[config.mk]
export PLATFORM = ihp-sg13g2
export DESIGN_NAME = datamem_arbiter
export DESIGN_NICKNAME = d
export VERILOG_FILES = /design/src/rtl/datamem_arbiter.sv
export SDC_FILE = /design/constraint.sdc
export NUM_CORES = 1
export LEC_CHECK = 0
export BUFFER_PORTS_ARGS = -buffer_cell sg13g2_buf_2
export CELL_PAD_IN_SITES_DETAIL_PLACEMENT = 1
export CELL_PAD_IN_SITES_GLOBAL_PLACEMENT = 2
export CORE_ASPECT_RATIO = 0.7
export CORE_UTILIZATION = 33
export CTS_BUF_LIST = sg13g2_buf_2
export DETAILED_ROUTE_END_ITERATION = 7
export GPL_TIMING_DRIVEN = 0
export PLACE_DENSITY_LB_ADDON = 0.1
export SETUP_SLACK_MARGIN = 0.02
export SYNTH_ARGS = -nofsm -noshare
export SYNTH_HDL_FRONTEND = slang
export SYNTH_SLANG_ARGS = --single-unit
[constraint.sdc]
create_clock -name clk -period 1.1 [get_ports clk]
set_input_delay 0.11 -clock clk [delete_from_list [all_inputs] [get_ports clk]]
set_output_delay 0.11 -clock clk [all_outputs]
set_load 0.01 [all_outputs]
[src/rtl/datamem_arbiter.sv]
// Round-robin two-port arbiter and access sequencer in front of the single-ported data memory.
// Latency: write strobe 1 cycle after grant; read data returned READ_LAT+2 cycles after grant.
// Backpressure: one access in flight; requesters hold req until gnt, grants only issued in IDLE.
module datamem_arbiter #(
  parameter int AW       = 16,
  parameter int DW       = 16,
  parameter int READ_LAT = 0
) (
  input  logic          clk,
  input  logic          rst,
  // port 0: CPU load/store stage
  input  logic          req0,
  input  logic          we0,
  input  logic          sb0,
  input  logic [AW-1:0] addr0,
  input  logic [DW-1:0] wdata0,
  output logic          gnt0,
  output logic          rvalid0,
  output logic [DW-1:0] rdata0,
  // port 1: loader/debug port
  input  logic          req1,
  input  logic          we1,
  input  logic          sb1,
  input  logic [AW-1:0] addr1,
  input  logic [DW-1:0] wdata1,
  output logic          gnt1,
  output logic          rvalid1,
  output logic [DW-1:0] rdata1,
  // DataMem side
  output logic [AW-1:0] mem_addr,
  output logic [DW-1:0] mem_wdata,
  output logic          mem_read,
  output logic          mem_write,
  output logic          mem_str_byte,
  input  logic [DW-1:0] mem_rdata
);

  typedef enum logic [1:0] {
    S_IDLE   = 2'd0,
    S_ACCESS = 2'd1,
    S_RDWAIT = 2'd2
  } state_t;

  // Counter start value for the read wait; READ_LAT is limited to 0..3.
  localparam logic [1:0] LAT_INIT = 2'(READ_LAT);

  state_t          state_q, state_d;
  logic            prio_q;        // 0: port 0 wins a tie, 1: port 1 wins
  logic [1:0]      cnt_q;         // remaining read-wait cycles
  logic            port_q;        // port that owns the access in flight
  logic            we_q;
  logic            sb_q;
  logic [AW-1:0]   addr_q;
  logic [DW-1:0]   wdata_q;
  logic [DW-1:0]   rdata0_q, rdata1_q;
  logic            rv0_q, rv1_q;

  logic            gnt0_c, gnt1_c;
  logic            rd_c, wr_c, sb_c;
  logic            capture;
  logic            busy;

  // Next-state, grant and memory strobe decode.
  always_comb begin
    state_d = state_q;
    gnt0_c  = 1'b0;
    gnt1_c  = 1'b0;
    rd_c    = 1'b0;
    wr_c    = 1'b0;
    sb_c    = 1'b0;
    capture = 1'b0;
    case (state_q)
      S_IDLE: begin
        // A lone request wins outright; on a tie the priority pointer decides.
        if (req0 && (!req1 || !prio_q)) begin
          gnt0_c = 1'b1;
        end else if (req1) begin
          gnt1_c = 1'b1;
        end
        if (gnt0_c || gnt1_c) begin
          state_d = S_ACCESS;
        end
      end
      S_ACCESS: begin
        if (we_q) begin
          wr_c    = 1'b1;
          sb_c    = sb_q;
          state_d = S_IDLE;
        end else begin
          rd_c = 1'b1;
          if (READ_LAT == 0) begin
            capture = 1'b1;
            state_d = S_IDLE;
          end else begin
            state_d = S_RDWAIT;
          end
        end
      end
      S_RDWAIT: begin
        // Address is still held from the latch; keep the read strobe up until data is due.
        rd_c = 1'b1;
        if (cnt_q == 2'd1) begin
          capture = 1'b1;
          state_d = S_IDLE;
        end
      end
      default: begin
        state_d = S_IDLE;
      end
    endcase
  end

  // State register.
  always_ff @(posedge clk) begin
    if (rst) begin
      state_q <= S_IDLE;
    end else begin
      state_q <= state_d;
    end
  end

  // Latch the granted request and move the priority pointer to the other port.
  always_ff @(posedge clk) begin
    if (rst) begin
      prio_q  <= 1'b0;
      port_q  <= 1'b0;
      we_q    <= 1'b0;
      sb_q    <= 1'b0;
      addr_q  <= '0;
      wdata_q <= '0;
    end else if (gnt0_c) begin
      prio_q  <= 1'b1;
      port_q  <= 1'b0;
      we_q    <= we0;
      sb_q    <= sb0;
      addr_q  <= addr0;
      wdata_q <= wdata0;
    end else if (gnt1_c) begin
      prio_q  <= 1'b0;
      port_q  <= 1'b1;
      we_q    <= we1;
      sb_q    <= sb1;
      addr_q  <= addr1;
      wdata_q <= wdata1;
    end
  end

  // Read wait counter: loaded when a read leaves ACCESS, counts down through RDWAIT.
  always_ff @(posedge clk) begin
    if (rst) begin
      cnt_q <= 2'd0;
    end else if (state_q == S_ACCESS) begin
      cnt_q <= LAT_INIT;
    end else if (state_q == S_RDWAIT) begin
      cnt_q <= cnt_q - 2'd1;
    end
  end

  // Capture read data for the owning port and raise its one-cycle valid.
  always_ff @(posedge clk) begin
    if (rst) begin
      rdata0_q <= '0;
      rdata1_q <= '0;
      rv0_q    <= 1'b0;
      rv1_q    <= 1'b0;
    end else begin
      rv0_q <= capture && !port_q;
      rv1_q <= capture && port_q;
      if (capture && !port_q) begin
        rdata0_q <= mem_rdata;
      end
      if (capture && port_q) begin
        rdata1_q <= mem_rdata;
      end
    end
  end

  // Outputs are forced low while reset is asserted so nothing leaks out of an aborted access.
  assign busy         = (state_q != S_IDLE) && !rst;
  assign gnt0         = gnt0_c && !rst;
  assign gnt1         = gnt1_c && !rst;
  assign mem_read     = rd_c && !rst;
  assign mem_write    = wr_c && !rst;
  assign mem_str_byte = sb_c && !rst;
  assign mem_addr     = busy ? addr_q : '0;
  assign mem_wdata    = busy ? wdata_q : '0;
  assign rvalid0      = rv0_q && !rst;
  assign rvalid1      = rv1_q && !rst;
  assign rdata0       = rst ? '0 : rdata0_q;
  assign rdata1       = rst ? '0 : rdata1_q;

endmodule

# After elaboration in Yosys (flattened, before gate mapping)
# Index checks and enable logic that the tools add are counted.
# totals
wordCells,73
latchBits,0
out_inout_bits,71
n_memories,0
register_bits,74
inputBits,88
ram_bits,0
mem_bits_ro,0
# op_classes
n_eq_ne,5
n_mul,0
n_lt_le_gt_ge,0
n_mux,32
n_reduce_logical,23
shift,0
bitwise_logic,0
n_div,0
addsub,1
# op_table
op,n
$mux 16,8
$mux 1,19
$logic_and 1x1->1,11
$eq 2x1->1 const B,2
$logic_not 1->1,4
$mux 2,2
$ne 2x2->1 const B,2
$pmux 1 s2,2
$pmux 2 s2,1
$reduce_bool 2->1,2
$reduce_or 2->1,2
$eq 2x2->1 const B,1
$logic_not 2->1,1
$logic_or 1x1->1,2
$reduce_and 2->1,1
$sub 2x1->2 const B,1

# Longest topological paths before layout
# Gate-level depths: netlist (run 1).
# logic_depth
depth_word,8
mapped_depth,6
depth_no_buf,3

# Worst setup path after synthesis (run 1)
# Ideal clock, no wire load.
# synth_timing
kind,flip-flop to flip-flop
start,register state_q[0]
end,register rdata0_q[4]
path_buffers,1
arrival_time_ns,0.691
path_stages_with_launch,5
synth_period_minus_slack_ns,0.817
path_slack_ns,0.283
required_time_ns,0.974
setup_time_ns,0.126
path_cell_list,dfrbpq_1 > nor2b_2 > buf_8 > nand3b_1 > a21oi_1
# synth_between
elab_chain_cells,3
word_cells_on_any_way,4
cone_classes,eq/ne (2); mux (1); reduce/logical (1)
# synth_rtl
item,line,rtl
start: declaration,47,"state_t state_q, state_d;"
start signal: assignment,118,state_q <= state_d;
$eq 2x2->1 / $eq 2x1->1 (equally long branches),72,case (state_q)
$pmux 1 s2 (*),72,
$logic_and 1x1->1 (*),169,if (capture && !port_q) begin
end signal: assignment,170,rdata0_q <= mem_rdata;
end: declaration,55,"logic [DW-1:0] rdata0_q, rdata1_q;"
# Mark *: on every way between the ends. The rest lies on a longest branch, timed or not.
# A chain may end at the register's enable or synchronous reset.

# Worst setup path after layout (run 1)
# layout_timing
start,register state_q[0]
end,output mem_str_byte
# layout_between
elab_chain_cells,3
# layout_rtl
item,line,rtl
$eq 2x1->1,72,
$mux 1,72,
$logic_and 1x1->1,184,assign mem_str_byte = sb_c && !rst;
end: declaration,34,"output logic mem_str_byte,"
# Every way passes these cells.

==> results by group, run 1 <==
Detailed routing
  – Metal2 wire length: 13.0 mm
  – Via density: 5.31
  – DR DRC count: 0
  – DRT antenna net count: 0
  – Uppermost routed layer: Metal4
  – Metal4 WL post-DR: 166 um
  – Pre-antenna DRT Iters: 4
  – DR vias: 4506
  – Drt total wl: 25.4 mm
  – Initial DRC count: 212
  – Wirelength per Cell: 29.9 um
  – Metal3 WL: 12.2 mm

STA
  – Slew Viols, Final: 0
  – RSZ-0062 raised after global routing: yes
  – F_max: 0.808 GHz
  – Clock Skew: 0.0128 ns
  – Final hold vios: 0
  – Max-fanout violation count: 1
  – Worst slew margin: 89.7%
  – Min Tclk post-route: 1.24 ns
  – Least-Margin Pin Slew: 0.259 ns
  – Final hold slack: 0.0477 ns
  – Endpoints failing setup: 37
  – Final Cycle Share: 112%
  – Post-route setup slack: -0.137 ns

Global routing
  – Initial antenna violation count: 0
  – Largest net degree at the start of global routing: 17
  – First-pass GRT wire length: 37.0 mm
  – Total congestion overflow: 0
  – Total global-route track usage: 9.69%
  – Vias in the first global route: 4968

Synthesis
  – Post-synth top area share: 47.5%
  – Post-synthesis simple-gate area fraction: 30.8%
  – Main combinational cell family by area after synthesis: simple AND/OR/NAND/NOR gates
  – Yosys top cell by area: dfrbpq_1
  – Synth Register Bits: 71
  – Post-synthesis sequential area ratio: 47.5%
  – Xor and xnor area share after synthesis: 0%
  – Compound-gate portion of the synthesized area: 10.4%
  – Post-synthesis mux area share: 0%
  – Ys Warns: 1
  – Synth Instances: 446
  – Synth Cell Area: 7320 um2
  – Area contributors post-synth: dfrbpq_1 (48%), nor3_1 (8.8%), a21oi_1 (8.3%)
  – Yosys cell types: 22
  – Post-Syn Area per Cell: 16.4 um2

Worst setup path
  – CP Cell Sequence: nor2b_2, buf_8, buf_8, and2_2, and2_1, buf_2
  – WP data required: 0.99 ns
  – Setup crit end kind: output pin
  – Slowest stage cell, crit path: dfrbpq_2
  – Crit path DAT: 1.13 ns
  – Max Fanout on Critical Path: 5
  – CP most frequent cell: buf_8
  – Setup Crit Path Kind: reg -> out
  – CP bufs+invs: 3
  – CP delay by family, top: simple AND/OR/NAND/NOR gates
  – Slowest stage delay, CP: 0.22 ns
  – CP startpoint kind: flop

Final layout
  – Layout area overhead: 65.7%
  – Share of cells above drive strength 1: 35.0%
  – Nets: 930
  – Final cell count without fillers: 849
  – Diodes inserted: 0

Placement
  – Detailed placement HPWL: 18.8 mm
  – Dpl cells: 720
  – RePlAce Congestion: 0.564
  – Buffers on Ports: 157

Die
  – I/O pins: 159
  – Width of the die: 213 um
  – Initial Util: 34.1%
  – Core ar.: 21500 um2
  – Row count: 32
  – Taps Inserted: 0
  – Total die area: 34000 um2
  – Die boundary height: 160 um

CTS
  – Clock Path Buffers: 2
  – Num Clock Sinks: 71
  – Worst-Skew Late Latency: 0.35 ns
  – CTS tree: built
  – Clock-pin slew on the worst setup and hold paths: 0.08 ns
  – TritonCTS buffer count: 17
  – Clock root buffer: buf_2
  – H-tree depth: 4

Hold path
  – Hold Path Class: in -> reg

Pwr
  – VDD IR max: 7.00 mV
  – Leak Pwr: 602 nW
  – PwrDens: 495 nW/um2

Job
  – Max Cap Viol: 0

Outcome
  – Outcome: complete, but fails checks
  – Failing checks: max-fanout violations, negative setup slack
per-stage QoR:
step / TNS, ns / setup WS [ns] / power (mW) / area (um2) / utilization (%)
2_1_floorplan: 0 / 0.283 / 4.28 / 7830 / -
4_1_cts: -4.63 / -0.164 / 5.86 / 11200 / 52.3
3_5_place_dp: -16.14 / -0.309 / 4.66 / 9590 / 44.7
6_report: -3.50 / -0.137 / 6.00 / 12100 / 56.5
3_3_place_gp: 0 / 0.0894 / 4.58 / 9250 / 43.1
5_1_grt: -8.34 / -0.262 / 6.25 / 12100 / 56.5
layout make-up:
| cell class | count | area, um2 |
|---|---|---|
| Buffer | 52 | 909 |
| Clock buffer | 17 | 154 |
| Clock inverter | 9 | 49.0 |
| Fill cell | 1465 | 9350 |
| Inverter | 1 | 10.9 |
| Multi-Input combinational cell | 321 | 3250 |
| Sequential cell | 71 | 3480 |
| Tie cell | 71 | 515 |
| Timing Repair Buffer | 307 | 3760 |
cells in the final DEF, fill, tap and decap left out, types with 3 or more instances in the layout:
cell type      instances
nor2b_1               33
nand2_1               17
nor4_2                11
nor2b_2                4
buf_2                194
o21ai_1               16
buf_1                 36
nand3_1               16
a21oi_1               65
dfrbpq_2               3
and2_1                35
buf_4                 18
tiehi                 71
buf_8                 42
inv_1                  9
buf_16                 5
nand3b_1              17
dlygate4sd3_1         81
dfrbpq_1              68
nor3_1                58
nor4_1                23
nor3_2                13
metal layers:
metal   GRT usage, %  vias up
Metal3          17.4       41
Metal1             -     2358
Metal4             0        0
Metal2          21.7     2107
Metal5             0        -
Yosys cell counts, drive strengths merged:
cell    count
tiehi       1
a22oi       1
nand3b     17
nor2b      37
nand3      16
o21ai      16
nor4       34
and2       36
buf        52
or2         2
a21oi      67
nor2        4
nand2      17
inv         1
nand2b      3
nor3       71
dfrbpq     71
registers in the layout, indices dropped and copies added, names as in the netlist:
signal,count
rv0_q,1
rdata0_q,16
rdata1_q,16
sb_q,1
wdata_q,16
rv1_q,1
port_q,1
we_q,1
state_q,1
addr_q,16
prio_q,1
timing repair:
action / 4_1_cts / 5_1_grt
setup endpoints to repair: 121 / 113
setup buffers: 15 / 8
endpoints found under the hold margin: 54 / 21
gates resized for setup: 85 / 53
hold buffers: 49 / 32
pin swaps: 21 / 21
worst paths after layout:
kind | from | end | slack, ns | cells past startpoint
min reg2reg | wdata_q[2] | wdata_q[2] | 0.30 | 2
min | wdata0[5] | wdata_q[5] | 0.05 | 3
max reg2reg | state_q[0] | rdata0_q[9] | 0.05 | 7
max | state_q[0] | mem_str_byte | -0.14 | 6
worst register-to-register path, stage delays in order, from the launching register on:
cell and delay (ns):
dfrbpq_2 0.22, buf_2 0.09, nor2b_2 0.14, buf_2 0.11
buf_8 0.08, buf_4 0.10, nand3b_1 0.11, a21oi_1 0.08
power by group:
part | internal, mW | switching (mW) | total [mW]
logic | 0.730 | 0.550 | 1.28
clock network | 0.326 | 0.671 | 0.997
registers | 3.67 | 0.0559 | 3.73
logic make-up (layout without fill, tap and decap cells):
family                 after synthesis  in the layout
buffers and inverters               53            386
AND/OR/NAND/NOR                    237            237
flip-flops                          71             71
AO/OA/AOI/OAI                       84             84
other                                1             71
(Power assumes the default switching activity.)
==> inputs of run 2 (changes only) <==
--- a/config.mk
+++ b/config.mk
@@ -15,6 +15,7 @@
 export GPL_TIMING_DRIVEN = 0
 export PLACE_DENSITY_LB_ADDON = 0.1
 export SETUP_SLACK_MARGIN = 0.02
+export SKIP_CTS_REPAIR_TIMING = 1
 export SYNTH_ARGS = -nofsm -noshare
 export SYNTH_HDL_FRONTEND = slang
 export SYNTH_SLANG_ARGS = --single-unit
==> run 2 against run 1 <==
- the flow still finishes with violations (max-fanout violations, negative setup slack)
- combinational power barely moved
- final cell count fell by 0.71%
- count of clock-buffer cells in the layout stayed put
- critical endpoint is now gnt0
- total power fell by 0.54%
- sequential power is essentially flat
- sequential share of layout area rose by 0.25 points
- die area unchanged
- critical path type unchanged
- first-iteration DRC count shrank 16%
- register-to-register slack lost 0.06 ns
- clock skew fell by 0.00052 ns
- clock power down 0.8%
- via count decreased by 1.9%
==> results by group, run 2 (synthesis gave the netlist of run 1 again) <==
Final layout
  – Layout Utilization: 56.0% (-0.52 points)
  – Nets: 924 (-0.65%)
  – Commonest cells after routing, fill and taps aside: buf_2 (193), dlygate4sd3_1 (79), tiehi (71), dfrbpq_1 (69), a21oi_1 (66)
  – Layout area overhead: 64.2%
  – Diodes inserted: 0 (unchanged)
  – Commonest non-fill, non-tap cell in the layout: buf_2
  – Share of cells above drive strength 1: 34.3% (-0.70 points)

CTS
  – Worst-Skew Late Latency: 0.35 ns (about the same)
  – H-tree depth: 4 (unchanged)
  – TritonCTS buffer count: 17 (unchanged)
  – Clock root buffer: buf_2
  – Clock Path Buffers: 2 (unchanged)
  – Num Clock Sinks: 71 (unchanged)
  – CTS tree: built
  – Clock-pin slew on the worst setup and hold paths: 0.07 ns (about the same)

STA
  – Endpoints failing setup: 38 (+2.7%)
  – Final hold slack: 0.0306 ns (-0.0171 ns)
  – Post-route setup slack: -0.191 ns (-0.0533 ns)
  – F_max: 0.775 GHz (-4.1%)
  – Least-Margin Pin Slew: 0.235 ns (-0.0235 ns)
  – Max-fanout violation count: 1 (unchanged)
  – Worst slew margin: 90.6% (+0.94 points)
  – Clock Skew: 0.0122 ns (-0.000521 ns)
  – Slew Viols, Final: 0 (unchanged)
  – Final Cycle Share: 117% (+4.8 points)
  – Min Tclk post-route: 1.29 ns (+0.0533 ns)
  – Setup TNS: -3.98 ns (-0.477 ns)
  – RSZ-0062 raised after global routing: yes
  – Final hold vios: 0 (unchanged)

Detailed routing
  – Metal2 wire length: 13.0 mm (-0.12%)
  – DR DRC count: 0 (unchanged)
  – Drt total wl: 25.3 mm (-0.56%)
  – Metal3 WL: 12.1 mm (-0.70%)
  – DRT antenna net count: 0 (unchanged)
  – Wirelength per Cell: 30.0 um (+0.14%)
  – Initial DRC count: 178 (-16%)
  – Via density: 5.24 (-1.2%)
  – Metal4 WL post-DR: 125 um (-25%)
  – DR vias: 4421 (-1.9%)
  – Pre-antenna DRT Iters: 4 (unchanged)

Global routing
  – Vias in the first global route: 4624 (-6.9%)
  – First-pass GRT wire length: 35.0 mm (-5.4%)
  – Largest net degree at the start of global routing: 17 (unchanged)
  – Total global-route track usage: 9.23% (-0.46 points)
  – Initial antenna violation count: 0 (unchanged)
  – Metal2 global-route usage: 20.3% (-1.4 points)
  – GR peak layer: Metal2
  – Total congestion overflow: 0 (unchanged)
  – GRT Metal3 Usage: 16.9% (-0.53 points)
  – Metal4 usage: 0% (unchanged)

Pwr
  – Switching power total: 1.26 mW (-1.2%)
  – Leak Pwr: 612 nW (+1.6%)
  – Switching Share: 21.1% (-0.14 points)
  – VDD IR max: 6.59 mV (-5.8%)
  – Comb power frac: 21.0% (-0.3 points)
  – Clock share of power: 16.6% (about the same)
  – PwrDens: 497 nW/um2 (+0.38%)
  – Internal power: 4.71 mW (-0.36%)
  – Sequential share of power: 62.4% (+0.3 points)

Worst setup path
  – Crit path DAT: 1.18 ns (+0.05 ns)
  – Max Fanout on Critical Path: 6 (+1)
  – Setup crit end kind: output pin
  – CP Cell Sequence: nand2b_1, buf_8, buf_16, buf_16, buf_16, nor3_2, buf_2
  – CP startpoint kind: flop
  – Slowest stage delay, CP: 0.22 ns (about the same)
  – Setup Crit Path Kind: reg -> out
  – Slowest stage cell, crit path: dfrbpq_2
  – R2R cell count: 7 (unchanged)
  – CP most frequent cell: buf_16
  – WP data required: 0.99 ns (about the same)

Die
  – Die boundary height: 160 um (unchanged)
  – Total die area: 34000 um2 (unchanged)
  – Initial Util: 34.1% (unchanged)
  – I/O pins: 159 (unchanged)
  – Core ar.: 21500 um2 (unchanged)
  – Row count: 32 (unchanged)
  – Taps Inserted: 0 (unchanged)
  – Width of the die: 213 um (unchanged)

Outcome
  – Outcome: complete, but fails checks
  – Failing checks: max-fanout violations, negative setup slack

Hold path
  – Hold Path Depth: 3 (unchanged)
  – Hold Path Class: in -> reg

Placement
  – Buffers on Ports: 157 (unchanged)
  – RePlAce Congestion: 0.564 (unchanged)
  – Detailed placement HPWL: 18.8 mm (unchanged)

Job
  – Max Cap Viol: 0 (unchanged)
run 2: cell type report:
class	instances	area (um2)
fillers	1450	9460
clock inverters	9	49.0
flip-flops and latches	71	3480
repair buffers	301	3680
tie cells	71	515
multi-input cells	321	3230
plain buffers	52	900
clock buffers	17	154
inverters	1	7.26
run 2: final timing paths:
kind                    from     endpoint  slack (ns)
setup / recovery  state_q[0]         gnt0       -0.19
hold / removal     addr0[14]   addr_q[14]        0.03
setup reg to reg  state_q[0]  rdata0_q[6]       -0.01
hold reg to reg    addr_q[5]    addr_q[5]        0.30
run 2: critical path: cells and delay by family (launching register included):
family,cells,cell delay [ns]
and+or+nand+nor,2,0.19
DFF,1,0.22
buffers and inverters,5,0.43
run 2: power groups by stage:
stage / clock, mW / sequential [mW] / combinational, mW
6_report: 0.989 / 3.73 / 1.26
5_1_grt: 1.13 / 3.73 / 1.36
4_1_cts: 1.02 / 3.72 / 0.870
3_5_place_dp: 0 / 3.79 / 0.865
3_3_place_gp: 0 / 3.78 / 0.798
2_1_floorplan: 0 / 3.77 / 0.506
run 2: stage by stage:
step           instances  instance area (um2)  power, mW  worst slack [ns]
6_report             843                12000       5.97            -0.191
3_5_place_dp         720                 9590       4.66            -0.309
3_3_place_gp         673                 9250       4.58            0.0894
5_1_grt              843                12000       6.22            -0.314
2_1_floorplan        516                 7830       4.28             0.283
4_1_cts              746                 9800       5.62            -0.607
run 2: layer usage:
metal | vias up | share of wire [%]
Metal5 | - | 0
Metal1 | 2340 | -
Metal3 | 28 | 48
Metal2 | 2053 | 52
Metal4 | 0 | 0.49
==> inputs of run 3 (changes only) <==
--- a/config.mk
+++ b/config.mk
@@ -14,6 +14,7 @@
 export DETAILED_ROUTE_END_ITERATION = 7
 export GPL_TIMING_DRIVEN = 0
 export PLACE_DENSITY_LB_ADDON = 0.1
+export RECOVER_POWER = 100
 export SETUP_SLACK_MARGIN = 0.02
 export SKIP_CTS_REPAIR_TIMING = 1
 export SYNTH_ARGS = -nofsm -noshare
==> run 3 against run 2 <==
- core utilization is essentially flat
- clock skew shrank 0.00055 ns
- the run still ends with max-fanout violations, negative setup slack unresolved
- first-iteration DRC count is the same
==> results by group, run 3 (synthesis gave the netlist of run 1 again) <==
Die
  – Total die area: 34000 um2 (unchanged)
  – Die boundary height: 160 um (unchanged)
  – Core ar.: 21500 um2 (unchanged)
  – Taps Inserted: 0 (unchanged)
  – Initial Util: 34.1% (unchanged)
  – I/O pins: 159 (unchanged)
  – Width of the die: 213 um (unchanged)
  – Row count: 32 (unchanged)

STA
  – F_max: 0.776 GHz (+0.20%)
  – Final Cycle Share: 117% (-0.24 points)
  – Final hold vios: 0 (unchanged)
  – Post-route setup slack: -0.188 ns (+0.00262 ns)
  – Slew Viols, Final: 0 (unchanged)
  – Final hold slack: 0.0337 ns (+0.00310 ns)
  – Least-Margin Pin Slew: 0.243 ns (+0.00726 ns)
  – Clock Skew: 0.0117 ns (-0.000548 ns)
  – RSZ-0062 raised after global routing: yes
  – Worst slew margin: 90.3% (-0.29 points)
  – Max-fanout violation count: 1 (unchanged)
  – Min Tclk post-route: 1.29 ns (-0.00262 ns)
  – Endpoints failing setup: 38 (unchanged)

Worst setup path
  – Reg2reg start: state_q[0]
  – CP delay by family, top: buffers and inverters
  – Setup crit end kind: output pin
  – Max Fanout on Critical Path: 6 (unchanged)
  – CP startpoint kind: flop
  – CP Cell Sequence: nand2b_1, buf_8, buf_16, buf_16, buf_16, nor3_2, buf_2
  – Crit path DAT: 1.18 ns (about the same)
  – CP bufs+invs: 5 (unchanged)
  – CP startpoint: state_q[0]
  – CP most frequent cell: buf_16
  – Slowest stage delay, CP: 0.22 ns (about the same)
  – WP data required: 0.99 ns (about the same)
  – Setup Crit Path Kind: reg -> out
  – Slowest stage cell, crit path: dfrbpq_2

Detailed routing
  – DRT antenna net count: 0 (unchanged)
  – Wirelength per Cell: 29.9 um (about the same)
  – Pre-antenna DRT Iters: 4 (unchanged)
  – Initial DRC count: 178 (unchanged)
  – Via density: 5.26 (+0.38%)
  – DR vias: 4438 (+0.38%)
  – Drt total wl: 25.2 mm (about the same)
  – Metal3 WL: 12.1 mm (-0.30%)
  – Metal2 wire length: 13.0 mm (-0.44%)
  – Metal4 WL post-DR: 197 um (+58%)
  – DR DRC count: 0 (unchanged)

Final layout
  – Final Cell Area: 12000 um2 (about the same)
  – Layout Utilization: 56.0% (about the same)
  – Share of cells above drive strength 1: 34.2% (-0.12 points)
  – Commonest non-fill, non-tap cell in the layout: buf_2
  – Nets: 924 (unchanged)
  – Commonest cells after routing, fill and taps aside: buf_2 (192), dlygate4sd3_1 (79), tiehi (71), dfrbpq_1 (69), a21oi_1 (66)
  – Layout area overhead: 64.2% (about the same)
  – Diodes inserted: 0 (unchanged)

Outcome
  – Outcome: complete, but fails checks
  – Failing checks: max-fanout violations, negative setup slack

Pwr
  – PwrDens: 497 nW/um2 (about the same)
  – Switching Share: 21.1% (about the same)
  – Sequential share of power: 62.4% (about the same)
  – Comb power frac: 21.1% (about the same)
  – Clock share of power: 16.5% (about the same)
  – Leak Pwr: 612 nW (about the same)
  – Power Total: 5.97 mW (about the same)
  – Switching power total: 1.26 mW (about the same)
  – Internal power: 4.71 mW (about the same)
  – VDD IR max: 6.59 mV (about the same)

Global routing
  – Total congestion overflow: 0 (unchanged)
  – First-pass GRT wire length: 35.0 mm (unchanged)
  – Vias in the first global route: 4624 (unchanged)
  – Initial antenna violation count: 0 (unchanged)
  – Largest net degree at the start of global routing: 17 (unchanged)
  – Total global-route track usage: 9.23% (unchanged)

CTS
  – TritonCTS buffer count: 17 (unchanged)
  – Worst-Skew Late Latency: 0.34 ns (about the same)
  – CTS tree: built
  – Clock Path Buffers: 2 (unchanged)
  – Num Clock Sinks: 71 (unchanged)
  – Clock root buffer: buf_2
  – H-tree depth: 4 (unchanged)
  – Clock-pin slew on the worst setup and hold paths: 0.07 ns (about the same)

Job
  – Max Cap Viol: 0 (unchanged)

Placement
  – RePlAce Congestion: 0.564 (unchanged)
  – Detailed placement HPWL: 18.8 mm (unchanged)
  – DP Area: 9590 um2 (unchanged)
  – Pre-CTS WS: -0.309 ns (unchanged)
  – Buffers on Ports: 157 (unchanged)

Hold path
  – Hold_sp: addr0[14]
  – Hold Path Class: in -> reg
-- run 3: cell count changes in the layout (fill, tap and decap cells not counted) --
cell	delta
buf_1	+1
buf_2	-1
-- run 3: metrics by stage --
| stage | setup TNS [ns] | std cells |
|---|---|---|
| floorplan | 0 | 516 |
| global placement | 0 | 673 |
| detailed placement | -16.14 | 720 |
| CTS | -29.75 | 746 |
| global route | -10.22 | 843 |
| finish | -3.79 | 843 |
-- run 3: worst paths after layout --
path | end | slack (ns) | depth (start not counted)
worst max-delay path | gnt0 | -0.19 | 7
worst min-delay path | addr_q[14] | 0.03 | 3
worst max register to register | rdata0_q[6] | 0 | 7
worst min register to register | addr_q[5] | 0.30 | 2
-- run 3: cell type report --
| class | instances | area [um2] |
|---|---|---|
| plain buffers | 52 | 900 |
| clock buffers | 17 | 154 |
| clock inverters | 9 | 49.0 |
| fillers | 1451 | 9460 |
| inverters | 1 | 7.26 |
| multi-input cells | 321 | 3230 |
| flip-flops and latches | 71 | 3480 |
| tie cells | 71 | 515 |
| repair buffers | 301 | 3680 |
-- run 3: worst reg2reg max path: stages (launching register included) --
cell and delay (ns):
dfrbpq_2 0.23, buf_1 0.11, nor2b_2 0.13, buf_8 0.10, buf_8 0.07, buf_4 0.10, nand3b_1 0.12, a21oi_1 0.10
-- run 3: metal layers --
| layer | up-vias | global-route usage [%] | part of all wire [%] |
|---|---|---|---|
| Metal1 | 2341 | - | - |
| Metal2 | 2055 | 20.3 | 51 |
| Metal3 | 42 | 16.9 | 48 |
| Metal4 | 0 | 0 | 0.78 |
| Metal5 | - | 0 | 0 |
-- run 3: power groups by stage --
| stage | combinational [mW] | clock [mW] | sequential (mW) |
|---|---|---|---|
| global placement | 0.798 | 0 | 3.78 |
| CTS | 0.870 | 1.02 | 3.72 |
| finish | 1.26 | 0.987 | 3.73 |
| detailed placement | 0.865 | 0 | 3.79 |
| global route | 1.36 | 1.13 | 3.73 |
| floorplan | 0.506 | 0 | 3.77 |
